<file path="src/rtl/uart_pkg.sv">
// rtl/uart_pkg.sv - shared UART state encodings, parity modes and parity helper
package uart_pkg;

  localparam int PARITY_NONE = 0;
  localparam int PARITY_ODD  = 1;
  localparam int PARITY_EVEN = 2;

  typedef enum logic [2:0] {
    RX_IDLE,
    RX_START,
    RX_DATA,
    RX_PARITY,
    RX_STOP,
    RX_BREAK,
    RX_ERROR
  } rx_state_t;

  typedef enum logic [2:0] {
    TX_IDLE,
    TX_START,
    TX_DATA,
    TX_PARITY,
    TX_STOP
  } tx_state_t;

  // Parity bit that goes on the wire for the given data (zero-extended to 8 bits).
  function automatic logic parity_bit(input logic [7:0] data, input int mode);
    case (mode)
      PARITY_ODD:  return ~^data;
      PARITY_EVEN: return ^data;
      default:     return 1'b0;
    endcase
  endfunction

endpackage

</file>
<file path="src/rtl/uart_tx.sv">
// rtl/uart_tx.sv - UART transmitter: frame FSM, bit divider and data shifter
module uart_tx
  import uart_pkg::*;
#(
  parameter int CLK_DIV   = 16,
  parameter int DATA_BITS = 8,
  parameter int PARITY    = 0,
  parameter int STOP_BITS = 1
) (
  input  logic                 clk,
  input  logic                 rst_n,
  input  logic                 tx_valid,
  input  logic [DATA_BITS-1:0] tx_data,
  output logic                 tx_ready,
  output logic                 tx
);

  localparam int CW = $clog2(CLK_DIV) + 1;
  localparam logic [CW-1:0] CNT_MAX = CW'(CLK_DIV - 1);

  tx_state_t            state_q, state_d;
  logic [CW-1:0]        cnt;
  logic [3:0]           bit_cnt;
  logic [DATA_BITS-1:0] shift;
  logic                 par;
  logic                 done;
  logic                 tx_d;

  assign done     = (cnt == CNT_MAX);
  assign tx_ready = (state_q == TX_IDLE);

  // State register.
  always_ff @(posedge clk or negedge rst_n) begin
    if (!rst_n) state_q <= TX_IDLE;
    else        state_q <= state_d;
  end

  // Next state, and the line level for the coming cycle so tx can be registered.
  always_comb begin
    state_d = state_q;
    tx_d    = 1'b1;
    case (state_q)
      TX_IDLE:   if (tx_valid) state_d = TX_START;
      TX_START:  if (done) state_d = TX_DATA;
      TX_DATA:   if (done && bit_cnt == 4'(DATA_BITS - 1))
                   state_d = (PARITY != PARITY_NONE) ? TX_PARITY : TX_STOP;
      TX_PARITY: if (done) state_d = TX_STOP;
      TX_STOP:   if (done && bit_cnt == 4'(STOP_BITS - 1)) state_d = TX_IDLE;
      default:   state_d = TX_IDLE;
    endcase
    case (state_d)
      TX_START:  tx_d = 1'b0;
      TX_DATA:   tx_d = (state_q == TX_DATA && done) ? shift[1] : shift[0];
      TX_PARITY: tx_d = par;
      default:   tx_d = 1'b1;
    endcase
  end

  // Divider, bit counter, shifter and registered line output.
  always_ff @(posedge clk or negedge rst_n) begin
    if (!rst_n) begin
      cnt     <= '0;
      bit_cnt <= '0;
      shift   <= '0;
      par     <= 1'b0;
      tx      <= 1'b1;
    end else begin
      tx <= tx_d;
      if (state_q == TX_IDLE) begin
        cnt     <= '0;
        bit_cnt <= '0;
        if (tx_valid) begin
          shift <= tx_data;
          par   <= parity_bit(8'(tx_data), PARITY);
        end
      end else begin
        cnt <= done ? '0 : cnt + CW'(1);
        if (done) begin
          bit_cnt <= (state_d != state_q) ? 4'd0 : bit_cnt + 4'd1;
          if (state_q == TX_DATA) shift <= shift >> 1;
        end
      end
    end
  end

endmodule

</file>
<file path="src/rtl/uart_core.sv">
// rtl/uart_core.sv - full-duplex UART top (RX, synchroniser, host side); UART_RX_MAJORITY_EN selects 2-of-3 RX voting
module uart_core
  import uart_pkg::*;
#(
  parameter int CLK_DIV   = 16,
  parameter int DATA_BITS = 8,
  parameter int PARITY    = 0,
  parameter int STOP_BITS = 1
) (
  input  logic                 clk,
  input  logic                 rst_n,
  input  logic                 rx,
  output logic                 tx,
  input  logic                 tx_valid,
  input  logic [DATA_BITS-1:0] tx_data,
  output logic                 tx_ready,
  output logic                 rx_valid,
  output logic [DATA_BITS-1:0] rx_data,
  input  logic                 rx_ready,
  output logic                 rx_parity_err,
  output logic                 rx_frame_err,
  output logic                 rx_overrun,
  output logic                 rx_break
);

  localparam int CW = $clog2(CLK_DIV) + 1;
  localparam logic [CW-1:0] CNT_MAX = CW'(CLK_DIV - 1);
  // Decision point is one clock after the nominal mid-bit sample so the
  // +1 neighbour is available for voting; non-voting builds use the delayed copy.
  localparam logic [CW-1:0] CNT_PRESET = CW'(CLK_DIV / 2 - 1);

  logic rx_meta, rx_sync, rx_d1, rx_bit;

`ifdef UART_RX_MAJORITY_EN
  logic rx_d2;

  // Synchroniser plus two-deep history for the 3-sample vote.
  always_ff @(posedge clk or negedge rst_n) begin
    if (!rst_n) begin
      rx_meta <= 1'b1;
      rx_sync <= 1'b1;
      rx_d1   <= 1'b1;
      rx_d2   <= 1'b1;
    end else begin
      rx_meta <= rx;
      rx_sync <= rx_meta;
      rx_d1   <= rx_sync;
      rx_d2   <= rx_d1;
    end
  end

  assign rx_bit = (rx_d2 & rx_d1) | (rx_d2 & rx_sync) | (rx_d1 & rx_sync);
`else
  // Synchroniser plus one-cycle history holding the mid-bit sample.
  always_ff @(posedge clk or negedge rst_n) begin
    if (!rst_n) begin
      rx_meta <= 1'b1;
      rx_sync <= 1'b1;
      rx_d1   <= 1'b1;
    end else begin
      rx_meta <= rx;
      rx_sync <= rx_meta;
      rx_d1   <= rx_sync;
    end
  end

  assign rx_bit = rx_d1;
`endif

  rx_state_t            rx_q, rx_n;
  logic [CW-1:0]        rx_cnt;
  logic [3:0]           rx_bits;
  logic [DATA_BITS-1:0] rx_shift;
  logic                 rx_par;
  logic                 sample;
  logic                 deliver, deliver_q;
  logic                 frame_err_n, break_n;

  assign sample = (rx_cnt == CNT_MAX);

  // RX state register.
  always_ff @(posedge clk or negedge rst_n) begin
    if (!rst_n) rx_q <= RX_IDLE;
    else        rx_q <= rx_n;
  end

  // RX next state and event strobes.
  always_comb begin
    rx_n        = rx_q;
    deliver     = 1'b0;
    frame_err_n = 1'b0;
    break_n     = 1'b0;
    case (rx_q)
      RX_IDLE:   if (!rx_sync) rx_n = RX_START;
      RX_START:  if (sample) rx_n = rx_bit ? RX_IDLE : RX_DATA;
      RX_DATA:   if (sample && rx_bits == 4'(DATA_BITS - 1))
                   rx_n = (PARITY != PARITY_NONE) ? RX_PARITY : RX_STOP;
      RX_PARITY: if (sample) rx_n = RX_STOP;
      RX_STOP: begin
        if (sample) begin
          if (rx_bit) begin
            rx_n    = RX_IDLE;
            deliver = 1'b1;
          end else if (rx_shift == '0 && !rx_par) begin
            rx_n = RX_BREAK;
          end else begin
            rx_n        = RX_ERROR;
            frame_err_n = 1'b1;
          end
        end
      end
      RX_BREAK: begin
        if (rx_sync) begin
          rx_n    = RX_IDLE;
          break_n = 1'b1;
        end
      end
      RX_ERROR:  if (rx_sync) rx_n = RX_IDLE;
      default:   rx_n = RX_IDLE;
    endcase
  end

  // RX divider, bit counter, data shifter and parity capture.
  always_ff @(posedge clk or negedge rst_n) begin
    if (!rst_n) begin
      rx_cnt   <= '0;
      rx_bits  <= '0;
      rx_shift <= '0;
      rx_par   <= 1'b0;
    end else begin
      if (rx_q == RX_IDLE) begin
        rx_cnt  <= CNT_PRESET;
        rx_bits <= '0;
      end else begin
        rx_cnt <= sample ? '0 : rx_cnt + CW'(1);
      end
      if (rx_q == RX_START) rx_par <= 1'b0;
      if (sample && rx_q == RX_DATA) begin
        rx_shift <= {rx_bit, rx_shift[DATA_BITS-1:1]};
        rx_bits  <= rx_bits + 4'd1;
      end
      if (sample && rx_q == RX_PARITY) rx_par <= rx_bit;
    end
  end

  // Host side: hold a byte until consumed; a fresh byte wins over a same-cycle clear.
  always_ff @(posedge clk or negedge rst_n) begin
    if (!rst_n) begin
      deliver_q     <= 1'b0;
      rx_valid      <= 1'b0;
      rx_data       <= '0;
      rx_parity_err <= 1'b0;
      rx_frame_err  <= 1'b0;
      rx_overrun    <= 1'b0;
      rx_break      <= 1'b0;
    end else begin
      deliver_q    <= deliver;
      rx_frame_err <= frame_err_n;
      rx_break     <= break_n;
      rx_overrun   <= 1'b0;
      if (deliver_q && rx_valid && !rx_ready) begin
        rx_overrun <= 1'b1;
      end else if (deliver_q) begin
        rx_valid      <= 1'b1;
        rx_data       <= rx_shift;
        rx_parity_err <= (PARITY != PARITY_NONE) &&
                         (rx_par != parity_bit(8'(rx_shift), PARITY));
      end else if (rx_valid && rx_ready) begin
        rx_valid <= 1'b0;
      end
    end
  end

  uart_tx #(
    .CLK_DIV  (CLK_DIV),
    .DATA_BITS(DATA_BITS),
    .PARITY   (PARITY),
    .STOP_BITS(STOP_BITS)
  ) u_tx (
    .clk     (clk),
    .rst_n   (rst_n),
    .tx_valid(tx_valid),
    .tx_data (tx_data),
    .tx_ready(tx_ready),
    .tx      (tx)
  );

endmodule

</file>
<file path="config.mk">
export PLATFORM = asap7
export DESIGN_NAME = uart_core
export DESIGN_NICKNAME = d
export VERILOG_FILES = /design/src/rtl/uart_pkg.sv /design/src/rtl/uart_tx.sv /design/src/rtl/uart_core.sv
export SDC_FILE = /design/constraint.sdc
export NUM_CORES = 1
export LEC_CHECK = 0
export ABC_AREA = 1
export BUFFER_PORTS_ARGS = -buffer_cell BUFx2_ASAP7_75t_R
export CELL_PAD_IN_SITES_DETAIL_PLACEMENT = 0
export CELL_PAD_IN_SITES_GLOBAL_PLACEMENT = 1
export CORE_AREA = 1 1 11.3 11.5
export CORNER = WC
export DETAILED_ROUTE_END_ITERATION = 7
export DIE_AREA = 0 0 12.3 12.5
export GPL_TIMING_DRIVEN = 0
export HOLD_SLACK_MARGIN = 2.0
export PLACE_DENSITY = 0.69
export SLEW_MARGIN = 15
export SYNTH_ARGS = -nofsm -noshare
export SYNTH_HDL_FRONTEND = slang
export SYNTH_SLANG_ARGS = --single-unit
</file>
<file path="constraint.sdc">
# times in ps, capacitances in fF
create_clock -name clk -period 440 [get_ports clk]
set_input_delay 88 -clock clk [delete_from_list [all_inputs] [get_ports clk]]
set_output_delay 88 -clock clk [all_outputs]
set_load 1 [all_outputs]
</file>
== Word-level counts from Yosys, hierarchy flattened ==
Index checks and enable logic that the tools add are counted.

* Register bits after elaboration: 58
* Output and inout bits: 15
* Logic and storage cells: 121

* Add/subtract/negate cells: 4
* Equal/unequal tests: 25
* Mux-type cells: 45
* Bitwise gates (word level): 1
* Reductions and logical operators: 27

{| class="wikitable"
|+ Operators by type and width
! kind !! number
|-
| $mux W3 || 12
|-
| $mux W8 || 4
|-
| $mux W4 || 5
|-
| $mux W5 || 4
|-
| $eq A3 B2 Y1 const B || 6
|-
| $pmux W3 S6 || 1
|-
| $mux W1 || 15
|-
| $pmux W3 S5 || 1
|-
| $eq A3 B3 Y1 const B || 4
|-
| $ne A2 B2 Y1 const B || 6
|-
| $add A5 B1 Y5 const B || 2
|-
| $eq A5 B4 Y1 const B || 2
|-
| $logic_and A1 B1 Y1 || 10
|-
| $reduce_bool A2 Y1 || 5
|-
| $eq A3 B1 Y1 const B || 3
|-
| $add A4 B1 Y4 const B || 2
|-
| $eq A4 B3 Y1 const B || 2
|-
| $logic_not A8 Y1 || 1
|-
| $logic_not A3 Y1 || 2
|-
| $reduce_and A6 Y1 || 1
|-
| $logic_not A4 Y1 || 1
|-
| $mux W2 || 2
|-
| $reduce_and A2 Y1 || 2
|-
| $reduce_or A2 Y1 || 2
|-
| 6 further kinds || 7
|}

== Logic depth before layout (Yosys ltp) ==
Gate-level depths: netlist (run 1).

* Word-level depth: 8
* Mapped depth: 8

== Hierarchy ==
A second synthesis (run 1) with hierarchy kept.

* Cells, all modules: 306
* Area total of the unflattened synthesis: 45.067 um2

{| class="wikitable"
|+ By module, submodules not included
! module !! times used !! cells each !! area an instance (um2) !! seq. area each (um2)
|-
| uart_core || 1 || 178 || 27.060 || 14.026
|-
| uart_tx || 1 || 128 || 18.006 || 7.961
|}

== Least setup slack after synthesis (run 1) ==
Ideal clock, no wire load.

* Path type: register -> register
* From: register u_tx.cnt[0]
* To: register u_tx.shift[1]
* Library setup time: 39.1 ps
* Arrival time: 347.2 ps
* Path slack: 53.6 ps
* Cell stages (with the launch flop): 8
* Path buffers: 1
* Clock period less this slack: 386.4 ps
* Cell sequence: DFFASRHQNx1 > NOR2x2 > NAND2x2 > NOR2x2 > NAND2x2 > OAI21x1 > BUFx12f > OAI21x1

* Cells in the longest elaborated chain, start to end: 3

{| class="wikitable"
|+ RTL lines
! item !! RTL line !! source
|-
| start: declaration || uart_tx.sv:22 || <nowiki>logic [CW-1:0] cnt;</nowiki>
|-
| start signal: assignment || uart_tx.sv:77 || <nowiki>cnt <= done ? '0 : cnt + CW'(1);</nowiki>
|-
| $eq A5 B4 Y1 || uart_tx.sv:29 || <nowiki>assign done = (cnt == CNT_MAX);</nowiki>
|-
| $reduce_bool A2 Y1 (no line) || n/a ||
|-
| $reduce_and A3 Y1 (no line) || n/a ||
|-
| end signal: assignment || uart_tx.sv:73 || <nowiki>shift <= tx_data;</nowiki>
|-
| end signal: assignment || uart_tx.sv:80 || <nowiki>if (state_q == TX_DATA) shift <= shift >> 1;</nowiki>
|-
| end: declaration || uart_tx.sv:24 || <nowiki>logic [DATA_BITS-1:0] shift;</nowiki>
|}

Every way passes these cells.
A chain may end at the register's enable or synchronous reset.

== Worst setup path after layout (run 1) ==
Ends and elaborated chain as after synthesis.

==> flow_summary_export.csv, run 1 <==
group,metric,value,unit
layout,syn_to_final_growth,22.6,%
layout,drive_above_1_share,21.9,%
drt,detail_route.wl_per_cell,1.45,µm
placement,portBuffers,26,
layout,antenna_cells,0,
synth,post-synth-top-count-cell,"DFFASRHQNx1",
clocking,ctsHtreeMaxLevel,3,
setup_path,cp_max_fo,10,
run,maxCapViolations,0,
clocking,clk_path_buf_depth,2,
floorplan,rows,38,
setup_path,crit_type,"reg2reg",
drt,dr.pass1.iters,2,
sta,drv_slew,0,
sta,period_share,95.5,%
drt,initialDrtViolationCount,17,
clocking,clk_latency,94,ps
sta,worstMarginPinSlew,120,ps
sta,rsz0062_at_grt,"false",
drt,drc,0,
synth,synthTopCellsByArea,"DFFASRHQNx1 (50%), OAI21x1 (9.3%), AO21x1 (6.2%)",
pwr,seq_power_share,35.9,%
synth,ys.flop_type,"DFFASRHQNx1",
clocking,path_clk_slew,48,ps
pwr,swShare,38.6,%
sta,final.min_clock_period,420,ps
placement,gp_congestion,0.486,
synth,synth_warnings,1,
pwr,p_comb_share,35.5,%
setup_path,arrival,484,ps
synth,syn_area_per_cell,0.146,µm²
pwr,p_per_area,6290,nW/µm²
pwr,ir_worst_vdd,0.00201,V
drt,wl,711,µm
sta,fin_tns_setup,0,ps
pwr,power.internal,208,µW
sta,max_freq,2380,MHz
synth,netlist_area,44.0,µm²
synth,syn_inst,301,
clocking,clk_root_buffer_cell,"BUFx2",
synth,yosys.area.top_type,"DFFASRHQNx1",
sta,setup_violations,0,
pwr,clkPwrFrac,28.6,%
floorplan,start_util,41.8,%
sta,slew_headroom,62.4,%
drt,final_antenna_net_count,0,
layout,fin_nets,423,
global_routing,grt_busiest_layer,"M2",
setup_path,setup.worst_path.end_class,"flip-flop",
synth,synth_top_area_share,49.9,%
global_routing,grt_pass1_wl,1190,µm
global_routing,m2_usage,12.8,%
global_routing,gr-usage-all-layers,6.08,%
floorplan,coreArea,105,µm²
setup_path,start_kind,"flip-flop",
clocking,cts_sinks,58,
pwr,power_leakage,0.603,µW
synth,synthArstFlopShare,100,%
clocking,cts_buffers,9,
synth,ys_top_cells_by_count,"DFFASRHQNx1 (58), INVx1 (43), OAI21x1 (35), AO21x1 (31), NOR2x1 (29)",
pwr,p_sw,131,µW
drt,vias,2805,
setup_path,cp_data_required_time,504,ps
synth,ys_ff_latch,58,
layout,final_cell_area,54.0,µm²
clocking,tritoncts,"done",
floorplan,die_h,12.5,µm
floorplan,ioPinCount,28,
global_routing,use_m4,1.70,%
sta,hold_viol_final,0,
floorplan,die_w,12.3,µm
global_routing,overflow,0,
global_routing,grt_max_degree,26,
drt,vias_per_cell,5.71,
global_routing,grt_pass1_vias,2680,
outcome,outcome,"finished, final reports clean",
global_routing,grt_use_m3,12.5,%
floorplan,dieArea,154,µm²
synth,synthDistinctLibCells,29,
worst_hold_path,min_path_type,"in2reg",
placement,dp_hpwl,527,µm
sta,finClkSkew,8.69,ps
synth,yosysSeqAreaShare,49.9,%
placement,dpl_cell_area,51.2,µm²
[power groups by stage]
| stage | logic, µW | clock network [µW] | registers, µW |
|---|---|---|---|
| floorplan | 95.8 | 0 | 124 |
| global placement | 117 | 0 | 126 |
| detailed placement | 118 | 0 | 125 |
| CTS | 119 | 98.7 | 122 |
| global route | 129 | 103 | 123 |
| finish | 121 | 97.1 | 122 |
[final timing paths]
path | slack, ps | start | cells after the start | to
min in group asynchronous | 32 | rst_n | 3 | u_tx.shift[5]
worst min-delay path | 15 | rx | 2 | rx_meta
worst max register to register | 20 | u_tx.cnt[0] | 7 | u_tx.shift[1]
worst min register to register | 67 | rx_meta | 1 | rx_sync
worst max-delay path | 20 | u_tx.cnt[0] | 7 | u_tx.shift[1]
max in group asynchronous | 299 | rst_n | 4 | rx_meta
[what timing repair did]
action	4_1_cts	5_1_grt
endpoints found under the setup margin	1	2
hold buffers	2	1
gates resized for setup	0	1
hold endpoints to repair	12	5
setup buffers	4	6
pin swaps	1	1
[layout by cell type (no fill, tap or decap), drive strengths merged, types with 11 or more instances in the layout]
master / count
BUF: 62
DFFASRHQN: 58
TIEHI: 58
INV: 51
OAI21: 35
AO21: 33
NOR2: 33
NAND2: 29
OR3: 11
[metrics by stage]
stage / util, % / worst slack, ps / hold slack (ps) / std cells / total power [µW]
after floorplan: - / 53.6 / 45.2 / 358 / 219
final: 51.3 / 19.8 / 15.4 / 491 / 340
after detailed placement: 48.7 / 23.5 / 68.3 / 462 / 243
after global placement: 48.1 / 19.8 / 67.8 / 460 / 242
after global routing: 51.3 / 0.284 / 4.82 / 491 / 355
after CTS: 50.8 / 2.25 / 5.26 / 484 / 340
[logic make-up (layout without fill, tap and decap cells)]
logic type                after synthesis  after routing  share of synthesized area, %
xor gates and xnor gates                3              3                          1.09
DFF                                    58             58                          49.9
AOI/OAI and AO/OA                      83             83                          20.1
other                                   2             59                         0.199
buffers and inverters                  56            113                          6.89
and+or+nand+nor                        99             99                          21.8
[registers in the layout, summed over array words and instances (netlist names), 4 cells and up]
signal	cells
rx_cnt	5
rx_data	8
rx_bits	4
u_tx.bit_cnt	4
u_tx.shift	8
rx_shift	8
u_tx.cnt	5
[routing by layer]
| layer | routed length (µm) | share of wire (%) |
|---|---|---|
| M7 | 0 | 0 |
| M6 | 0 | 0 |
| M5 | 30 | 4.2 |
| M4 | 33 | 4.6 |
| M3 | 361 | 51 |
| M2 | 286 | 40 |
[cell type report]
type | count | area (µm²)
plain buffers | 7 | 0.773
clock buffers | 14 | 1.62
clock inverters | 2 | 0.160
fillers | 587 | 51.3
inverters | 49 | 2.29
multi-input cells | 185 | 18.9
flip-flops and latches | 58 | 22.0
well taps | 76 | 2.22
tie cells | 59 | 2.58
repair buffers | 41 | 3.44
[worst max-delay path, stage by stage (launching register included)]
cell and delay (ps):
DFFASRHQNx1 117, NOR2x2 40, NAND2x2 33, NOR2x2 40, NAND2x2 35, OAI21x1 53, BUFx12f 50, OAI21x1 20
No activity file was read; power rests on OpenSTA's default activity.
==> inputs of run 2 (changes only) <==
--- a/config.mk
+++ b/config.mk
@@ -5,14 +5,14 @@
 export SDC_FILE = /design/constraint.sdc
 export NUM_CORES = 1
 export LEC_CHECK = 0
-export ABC_AREA = 1
+export ABC_AREA = 0
 export BUFFER_PORTS_ARGS = -buffer_cell BUFx2_ASAP7_75t_R
 export CELL_PAD_IN_SITES_DETAIL_PLACEMENT = 0
 export CELL_PAD_IN_SITES_GLOBAL_PLACEMENT = 1
-export CORE_AREA = 1 1 11.3 11.5
+export CORE_AREA = 1 1 11 11.2
 export CORNER = WC
 export DETAILED_ROUTE_END_ITERATION = 7
-export DIE_AREA = 0 0 12.3 12.5
+export DIE_AREA = 0 0 12 12.2
 export GPL_TIMING_DRIVEN = 0
 export HOLD_SLACK_MARGIN = 2.0
 export PLACE_DENSITY = 0.69
==> flow_summary_export.csv, run 2 <==
group,metric,value,unit
pwr,power.internal,316,µW
layout,antenna_cells,0,
clocking,cts_sinks,58,
pwr,total_power,496,µW
setup_path,setup.worst_path.end_class,"output pin",
sta,hold_viol_final,0,
drt,wl,697,µm
pwr,clkPwrFrac,17.4,%
run,maxCapViolations,0,
setup_path,crit_chain,"INVx2, OR3x2, INVx4, BUFx6f, BUFx6f",
floorplan,start_util,42.3,%
sta,period_share,99.0,%
drt,vias_per_cell,6.02,
pwr,ir_worst_vdd,0.00287,V
synth,synth_top_area_share,52.4,%
clocking,clk_latency,94,ps
sta,worstMarginPinSlew,96.3,ps
sta,finClkSkew,8.69,ps
sta,drv_slew,0,
synth,syn_inst,276,
sta,final.min_clock_period,436,ps
drt,vias,2831,
sta,rsz0062_at_grt,"true",
placement,dpl_cell_area,49.1,µm²
global_routing,gr-usage-all-layers,6.20,%
floorplan,dieArea,146,µm²
setup_path,path_buf_inv,4,
pwr,p_sw,180,µW
synth,syn_area_per_cell,0.152,µm²
drt,m2_length,311,µm
pwr,p_comb_share,44.4,%
placement,portBuffers,26,
floorplan,die_h,12.2,µm
clocking,cts_buffers,9,
synth,synthArstFlopShare,100,%
global_routing,grt_max_degree,23,
placement,dp_hpwl,486,µm
synth,yosysSeqAreaShare,52.4,%
layout,largest_registers,"rx_data x8, rx_shift x8, u_tx.shift x8",
synth,synthTopCellsByArea,"DFFASRHQNx1 (52%), NAND2x1 (4.8%), AOI21x1 (4.7%)",
setup_path,cp_max_fo,3,
setup_path,crit_family,"flip-flops",
synth,ys_ff_latch,58,
floorplan,die_w,12,µm
pwr,seq_power_share,38.2,%
layout,final_cell_area,52.3,µm²
setup_path,crit_type,"reg2out",
layout,fin_nets,404,
layout,final_cell_mix,"BUFx2 (63), DFFASRHQNx1 (58), TIEHIx1 (58), INVx1 (31), NAND2x1 (22)",
setup_path,cp_common_cell,"BUFx6f",
drt,dr.pass1.iters,6,
floorplan,rows,37,
synth,synth_warnings,1,
placement,gp_congestion,0.520,
layout,syn_to_final_growth,24.4,%
layout,layout_commonest_cell,"BUFx2",
global_routing,grt_pass1_wl,1190,µm
floorplan,ioPinCount,28,
outcome,outcome,"finished, final reports clean",
setup_path,arrival,348,ps
drt,initialDrtViolationCount,75,
clocking,ctsHtreeMaxLevel,3,
synth,synthDistinctLibCells,39,
drt,final_antenna_net_count,0,
clocking,path_clk_slew,50,ps
setup_path,cpMaxStageDelayCell,"DFFASRHQNx1",
drt,wl_m4,45,µm
synth,ys_top_cells_by_count,"DFFASRHQNx1 (58), INVx1 (34), NAND2x1 (23), AO21x1 (17), AOI21x1 (17)",
drt,wl_m3,317,µm
global_routing,grt_pass1_vias,2661,
synth,yosys.area.top_type,"DFFASRHQNx1",
layout,ff_latch_area,22.0,µm²
setup_path,cp_data_required_time,352,ps
pwr,p_per_area,9490,nW/µm²
synth,post-synth-top-count-cell,"DFFASRHQNx1",
clocking,clk_root_buffer_cell,"BUFx2",
pwr,swShare,36.2,%
sta,fin_tns_setup,0,ps
sta,max_freq,2300,MHz
layout,multiInputGateArea,17.5,µm²
sta,slew_headroom,69.9,%
setup_path,cpPeakStageDelay,106,ps
global_routing,overflow,0,
drt,detail_route.wl_per_cell,1.48,µm
synth,ys.flop_type,"DFFASRHQNx1",
pwr,power_leakage,0.509,µW
sta,setup_violations,0,
clocking,tritoncts,"done",
drt,drc,0,
layout,fin_util,52.6,%
floorplan,coreArea,99.3,µm²
setup_path,start_kind,"flip-flop",
clocking,clk_path_buf_depth,2,
layout,fillers,568,
layout,drive_above_1_share,34.6,%
worst_hold_path,min_path_type,"in2async",
synth,netlist_area,42.0,µm²
## run 2: worst register-to-register path: stages (launching register included)
cell and delay [ps]:
DFFASRHQNx1 104, OR4x1 86, OR5x2 99, BUFx6f 43, OR3x1 56, NAND2x2 18
## run 2: cell type report
class                           instances  area share, %
Inverter                               35           3.10
Multi-Input combinational cell        169           33.4
Clock buffer                           13           2.51
Tap cell                               74           4.13
Buffer                                 11           1.81
Sequential cell                        58           42.1
Timing Repair Buffer                   48           7.59
Tie cell                               59           4.94
Clock inverter                          3          0.446
## run 2: final timing paths
kind | start | end | slack [ps] | cells after the start
worst max-delay path | u_tx.state_q[2] | tx_ready | 4 | 5
worst min-delay path | rst_n | u_tx.shift[7] | 12 | 2
worst max register to register | rx_cnt[3] | rx_bits[2] | 8 | 5
worst min register to register | rx_meta | rx_sync | 67 | 1
max in group asynchronous | rst_n | u_tx.tx | 318 | 3
min in group clk | rx_ready | rx_valid | 27 | 3
## run 2: cell families after synthesis
group / after synthesis / synth area share [%]
xor+xnor: 2 / 0.764
flops: 58 / 52.4
fa+ha+maj: 1 / 0.313
other cells: 2 / 0.208
buf+inv: 47 / 6.01
simple gates: 95 / 21.5
compound gates: 71 / 18.8
## run 2: repair_timing
item	in CTS	in global routing
hold endpoints to repair	17	1
setup buffers	11	5
pin swaps	1	2
setup endpoints to repair	20	10
hold buffers	3	1
gates resized for setup	9	1
## run 2: routing by layer
metal	track usage, %	part of all wire (%)
M5	2.61	3.4
M2	14.8	45
M4	2.19	6.5
M3	11.2	45
M6	0	0
M7	0	0
## run 2: power groups by stage
| stage | clock network (µW) | registers [µW] | logic (µW) |
|---|---|---|---|
| after floorplan | 0 | 193 | 168 |
| after global placement | 0 | 197 | 192 |
| after detailed placement | 0 | 198 | 195 |
| after CTS | 88.4 | 190 | 216 |
| after global routing | 92.9 | 192 | 232 |
| final | 86.3 | 189 | 220 |
## run 2: through the flow
stage                     cells  hold WS [ps]  setup slack (ps)
after CTS                   465          8.49             -4.00
after global placement      433          67.5             -16.0
after global routing        470          4.08             -12.2
final                       470          12.5              4.38
after floorplan             333          45.2              2.40
after detailed placement    435          67.9             -20.3
==> inputs of run 3 (changes only) <==
--- a/config.mk
+++ b/config.mk
@@ -9,13 +9,13 @@
 export BUFFER_PORTS_ARGS = -buffer_cell BUFx2_ASAP7_75t_R
 export CELL_PAD_IN_SITES_DETAIL_PLACEMENT = 0
 export CELL_PAD_IN_SITES_GLOBAL_PLACEMENT = 1
-export CORE_AREA = 1 1 11 11.2
+export CORE_AREA = 1 1 12.1 12.3
 export CORNER = WC
 export DETAILED_ROUTE_END_ITERATION = 7
-export DIE_AREA = 0 0 12 12.2
+export DIE_AREA = 0 0 13.1 13.3
 export GPL_TIMING_DRIVEN = 0
 export HOLD_SLACK_MARGIN = 2.0
-export PLACE_DENSITY = 0.69
+export PLACE_DENSITY = 0.58
 export SLEW_MARGIN = 15
 export SYNTH_ARGS = -nofsm -noshare
 export SYNTH_HDL_FRONTEND = slang
==> flow_summary_export.csv, run 3 (synthesis results as in run 2) <==
group,metric,value,unit
outcome,outcome,"finished, final reports clean",
placement,dp_hpwl,506,µm
run,maxCapViolations,0,
clocking,ctsHtreeMaxLevel,3,
setup_path,crit_start,"u_tx.state_q[0]",
pwr,p_sw,178,µW
global_routing,grt_pass1_vias,2707,
setup_path,timing.rr.end,"u_tx.shift[7]",
layout,final_cell_mix,"DFFASRHQNx1 (58), TIEHIx1 (58), BUFx2 (49), INVx1 (31), NAND2x1 (22)",
setup_path,cpMaxStageDelayCell,"DFFASRHQNx1",
pwr,clkPwrFrac,19.6,%
clocking,clk_path_buf_depth,2,
clocking,tritoncts,"done",
floorplan,start_util,34.3,%
sta,slew_headroom,68.1,%
clocking,cts_buffers,9,
drt,detail_route.wl_per_cell,1.54,µm
floorplan,die_h,13.3,µm
floorplan,rows,41,
sta,drv_slew,0,
drt,dr.pass1.iters,2,
layout,antenna_cells,0,
layout,fin_util,42.8,%
layout,fin_nets,399,
drt,vias,2791,
sta,finClkSkew,5.55,ps
clocking,clk_latency,89,ps
sta,max_freq,2310,MHz
pwr,power_leakage,0.510,µW
setup_path,worstReg2RegStart,"u_tx.state_q[0]",
sta,final.min_clock_period,432,ps
worst_hold_path,hold_path_depth,2,
clocking,cts_sinks,58,
worst_hold_path,min_path_type,"in2reg",
pwr,seq_power_share,37.8,%
placement,portBuffers,26,
placement,gp_congestion,0.516,
setup_path,worst-r2r-cell-count,8,
sta,period_share,98.2,%
setup_path,arrival,492,ps
clocking,path_clk_slew,31,ps
layout,largest_registers,"rx_data x8, rx_shift x8, u_tx.shift x8",
sta,rsz0062_at_grt,"true",
pwr,p_comb_share,42.6,%
setup_path,start_kind,"flip-flop",
floorplan,coreArea,123,µm²
drt,wl,728,µm
sta,hold_viol_final,0,
sta,setup_violations,0,
global_routing,gr-usage-all-layers,5.54,%
pwr,ir_worst_vdd,0.00362,V
pwr,power.internal,327,µW
drt,final_antenna_net_count,0,
pwr,p_per_area,9640,nW/µm²
layout,syn_to_final_growth,24.8,%
layout,drive_above_1_share,33.8,%
sta,fin_tns_setup,0,ps
worst_hold_path,holdPathEnd,"rx_valid",
floorplan,dieArea,174,µm²
floorplan,die_w,13.1,µm
setup_path,crit_chain,"INVx2, OR3x2, INVx4, BUFx2, NAND2x1, NAND2x2, AND3x1, AO21x1",
worst_hold_path,hp-start,"rx_ready",
drt,initialDrtViolationCount,54,
setup_path,setup.worst_path.end_class,"flip-flop",
global_routing,grt_max_degree,24,
setup_path,rrSetupSlack,8,ps
global_routing,grt_pass1_wl,1230,µm
setup_path,crit_type,"reg2reg",
setup_path,cp_max_fo,9,
floorplan,ioPinCount,28,
global_routing,overflow,0,
setup_path,cpPeakStageDelay,107,ps
drt,vias_per_cell,5.90,
setup_path,cp_data_required_time,500,ps
clocking,clk_root_buffer_cell,"BUFx4",
sta,worstMarginPinSlew,102,ps
drt,drc,0,
pwr,swShare,35.3,%
layout,fillers,647,
[run 3: critical path, delay by kind of cell, from the launching register on]
kind	cells	cell delay [ps]
flip-flops	1	107
AO/OA/AOI/OAI	1	25
AND/OR/NAND/NOR	4	180
buffers and inverters	3	90
[run 3: per-stage QoR]
step / instances / hold WS, ps / cell area (µm²) / power [µW] / setup slack [ps]
after floorplan: 333 / 45.2 / 44.5 / 361 / 2.40
after global placement: 441 / 67.8 / 48.8 / 391 / -17.8
after detailed placement: 443 / 67.8 / 49.3 / 394 / -18.6
after CTS: 472 / 12.0 / 52.3 / 507 / 1.16
after global routing: 473 / 7.86 / 52.4 / 531 / -4.20
final: 473 / 14.3 / 52.4 / 506 / 7.73
[run 3: worst max path at each step]
stage                                to  slack (ps)  cells past startpoint
after global placement       rx_bits[2]         -18                      5
after floorplan              rx_bits[2]           2                      5
after CTS                      tx_ready           1                      6
after detailed placement     rx_bits[2]         -19                      5
after global routing           tx_ready          -4                      5
final                     u_tx.shift[7]           8                      8
[run 3: power by group through the flow]
stage,clock [µW],sequential [µW],combinational (µW)
floorplan,0,193,168
global placement,0,198,193
detailed placement,0,198,196
CTS,102,192,213
global route,106,195,229
finish,99.0,191,215
[run 3: final cells by class]
| type | count | area (µm²) | area share [%] |
|---|---|---|---|
| sequential | 58 | 22.0 | 41.9 |
| multi-input combinational | 169 | 17.5 | 33.3 |
| timing repair buffer | 43 | 3.63 | 6.93 |
| tie | 59 | 2.58 | 4.92 |
| tap | 82 | 2.39 | 4.56 |
| inverter | 35 | 1.62 | 3.09 |
| clock buffer | 13 | 1.57 | 3.00 |
| buffer | 11 | 0.948 | 1.81 |
| clock inverter | 3 | 0.233 | 0.445 |
[run 3: metal layers]
layer  wire length [µm]  vias to the layer above  track usage, %  part of all wire [%]
M7                    0                        -               0                     0
M6                    0                        0               0                     0
M5                   25                        0            2.45                   3.4
M4                   47                       25            1.94                   6.5
M3                  333                       97            9.91                    46
M2                  322                     1572            13.3                    44
M1                    -                     1097               -                     -
[run 3: timing repair]
action | 4_1_cts | 5_1_grt
pin swaps | 2 | 1
hold endpoints to repair | 8 | 0
setup buffers | 11 | 2
hold buffers | 2 | 0
cloned | 0 | 0
setup endpoints to repair | 17 | 3
resized for setup | 8 | 2
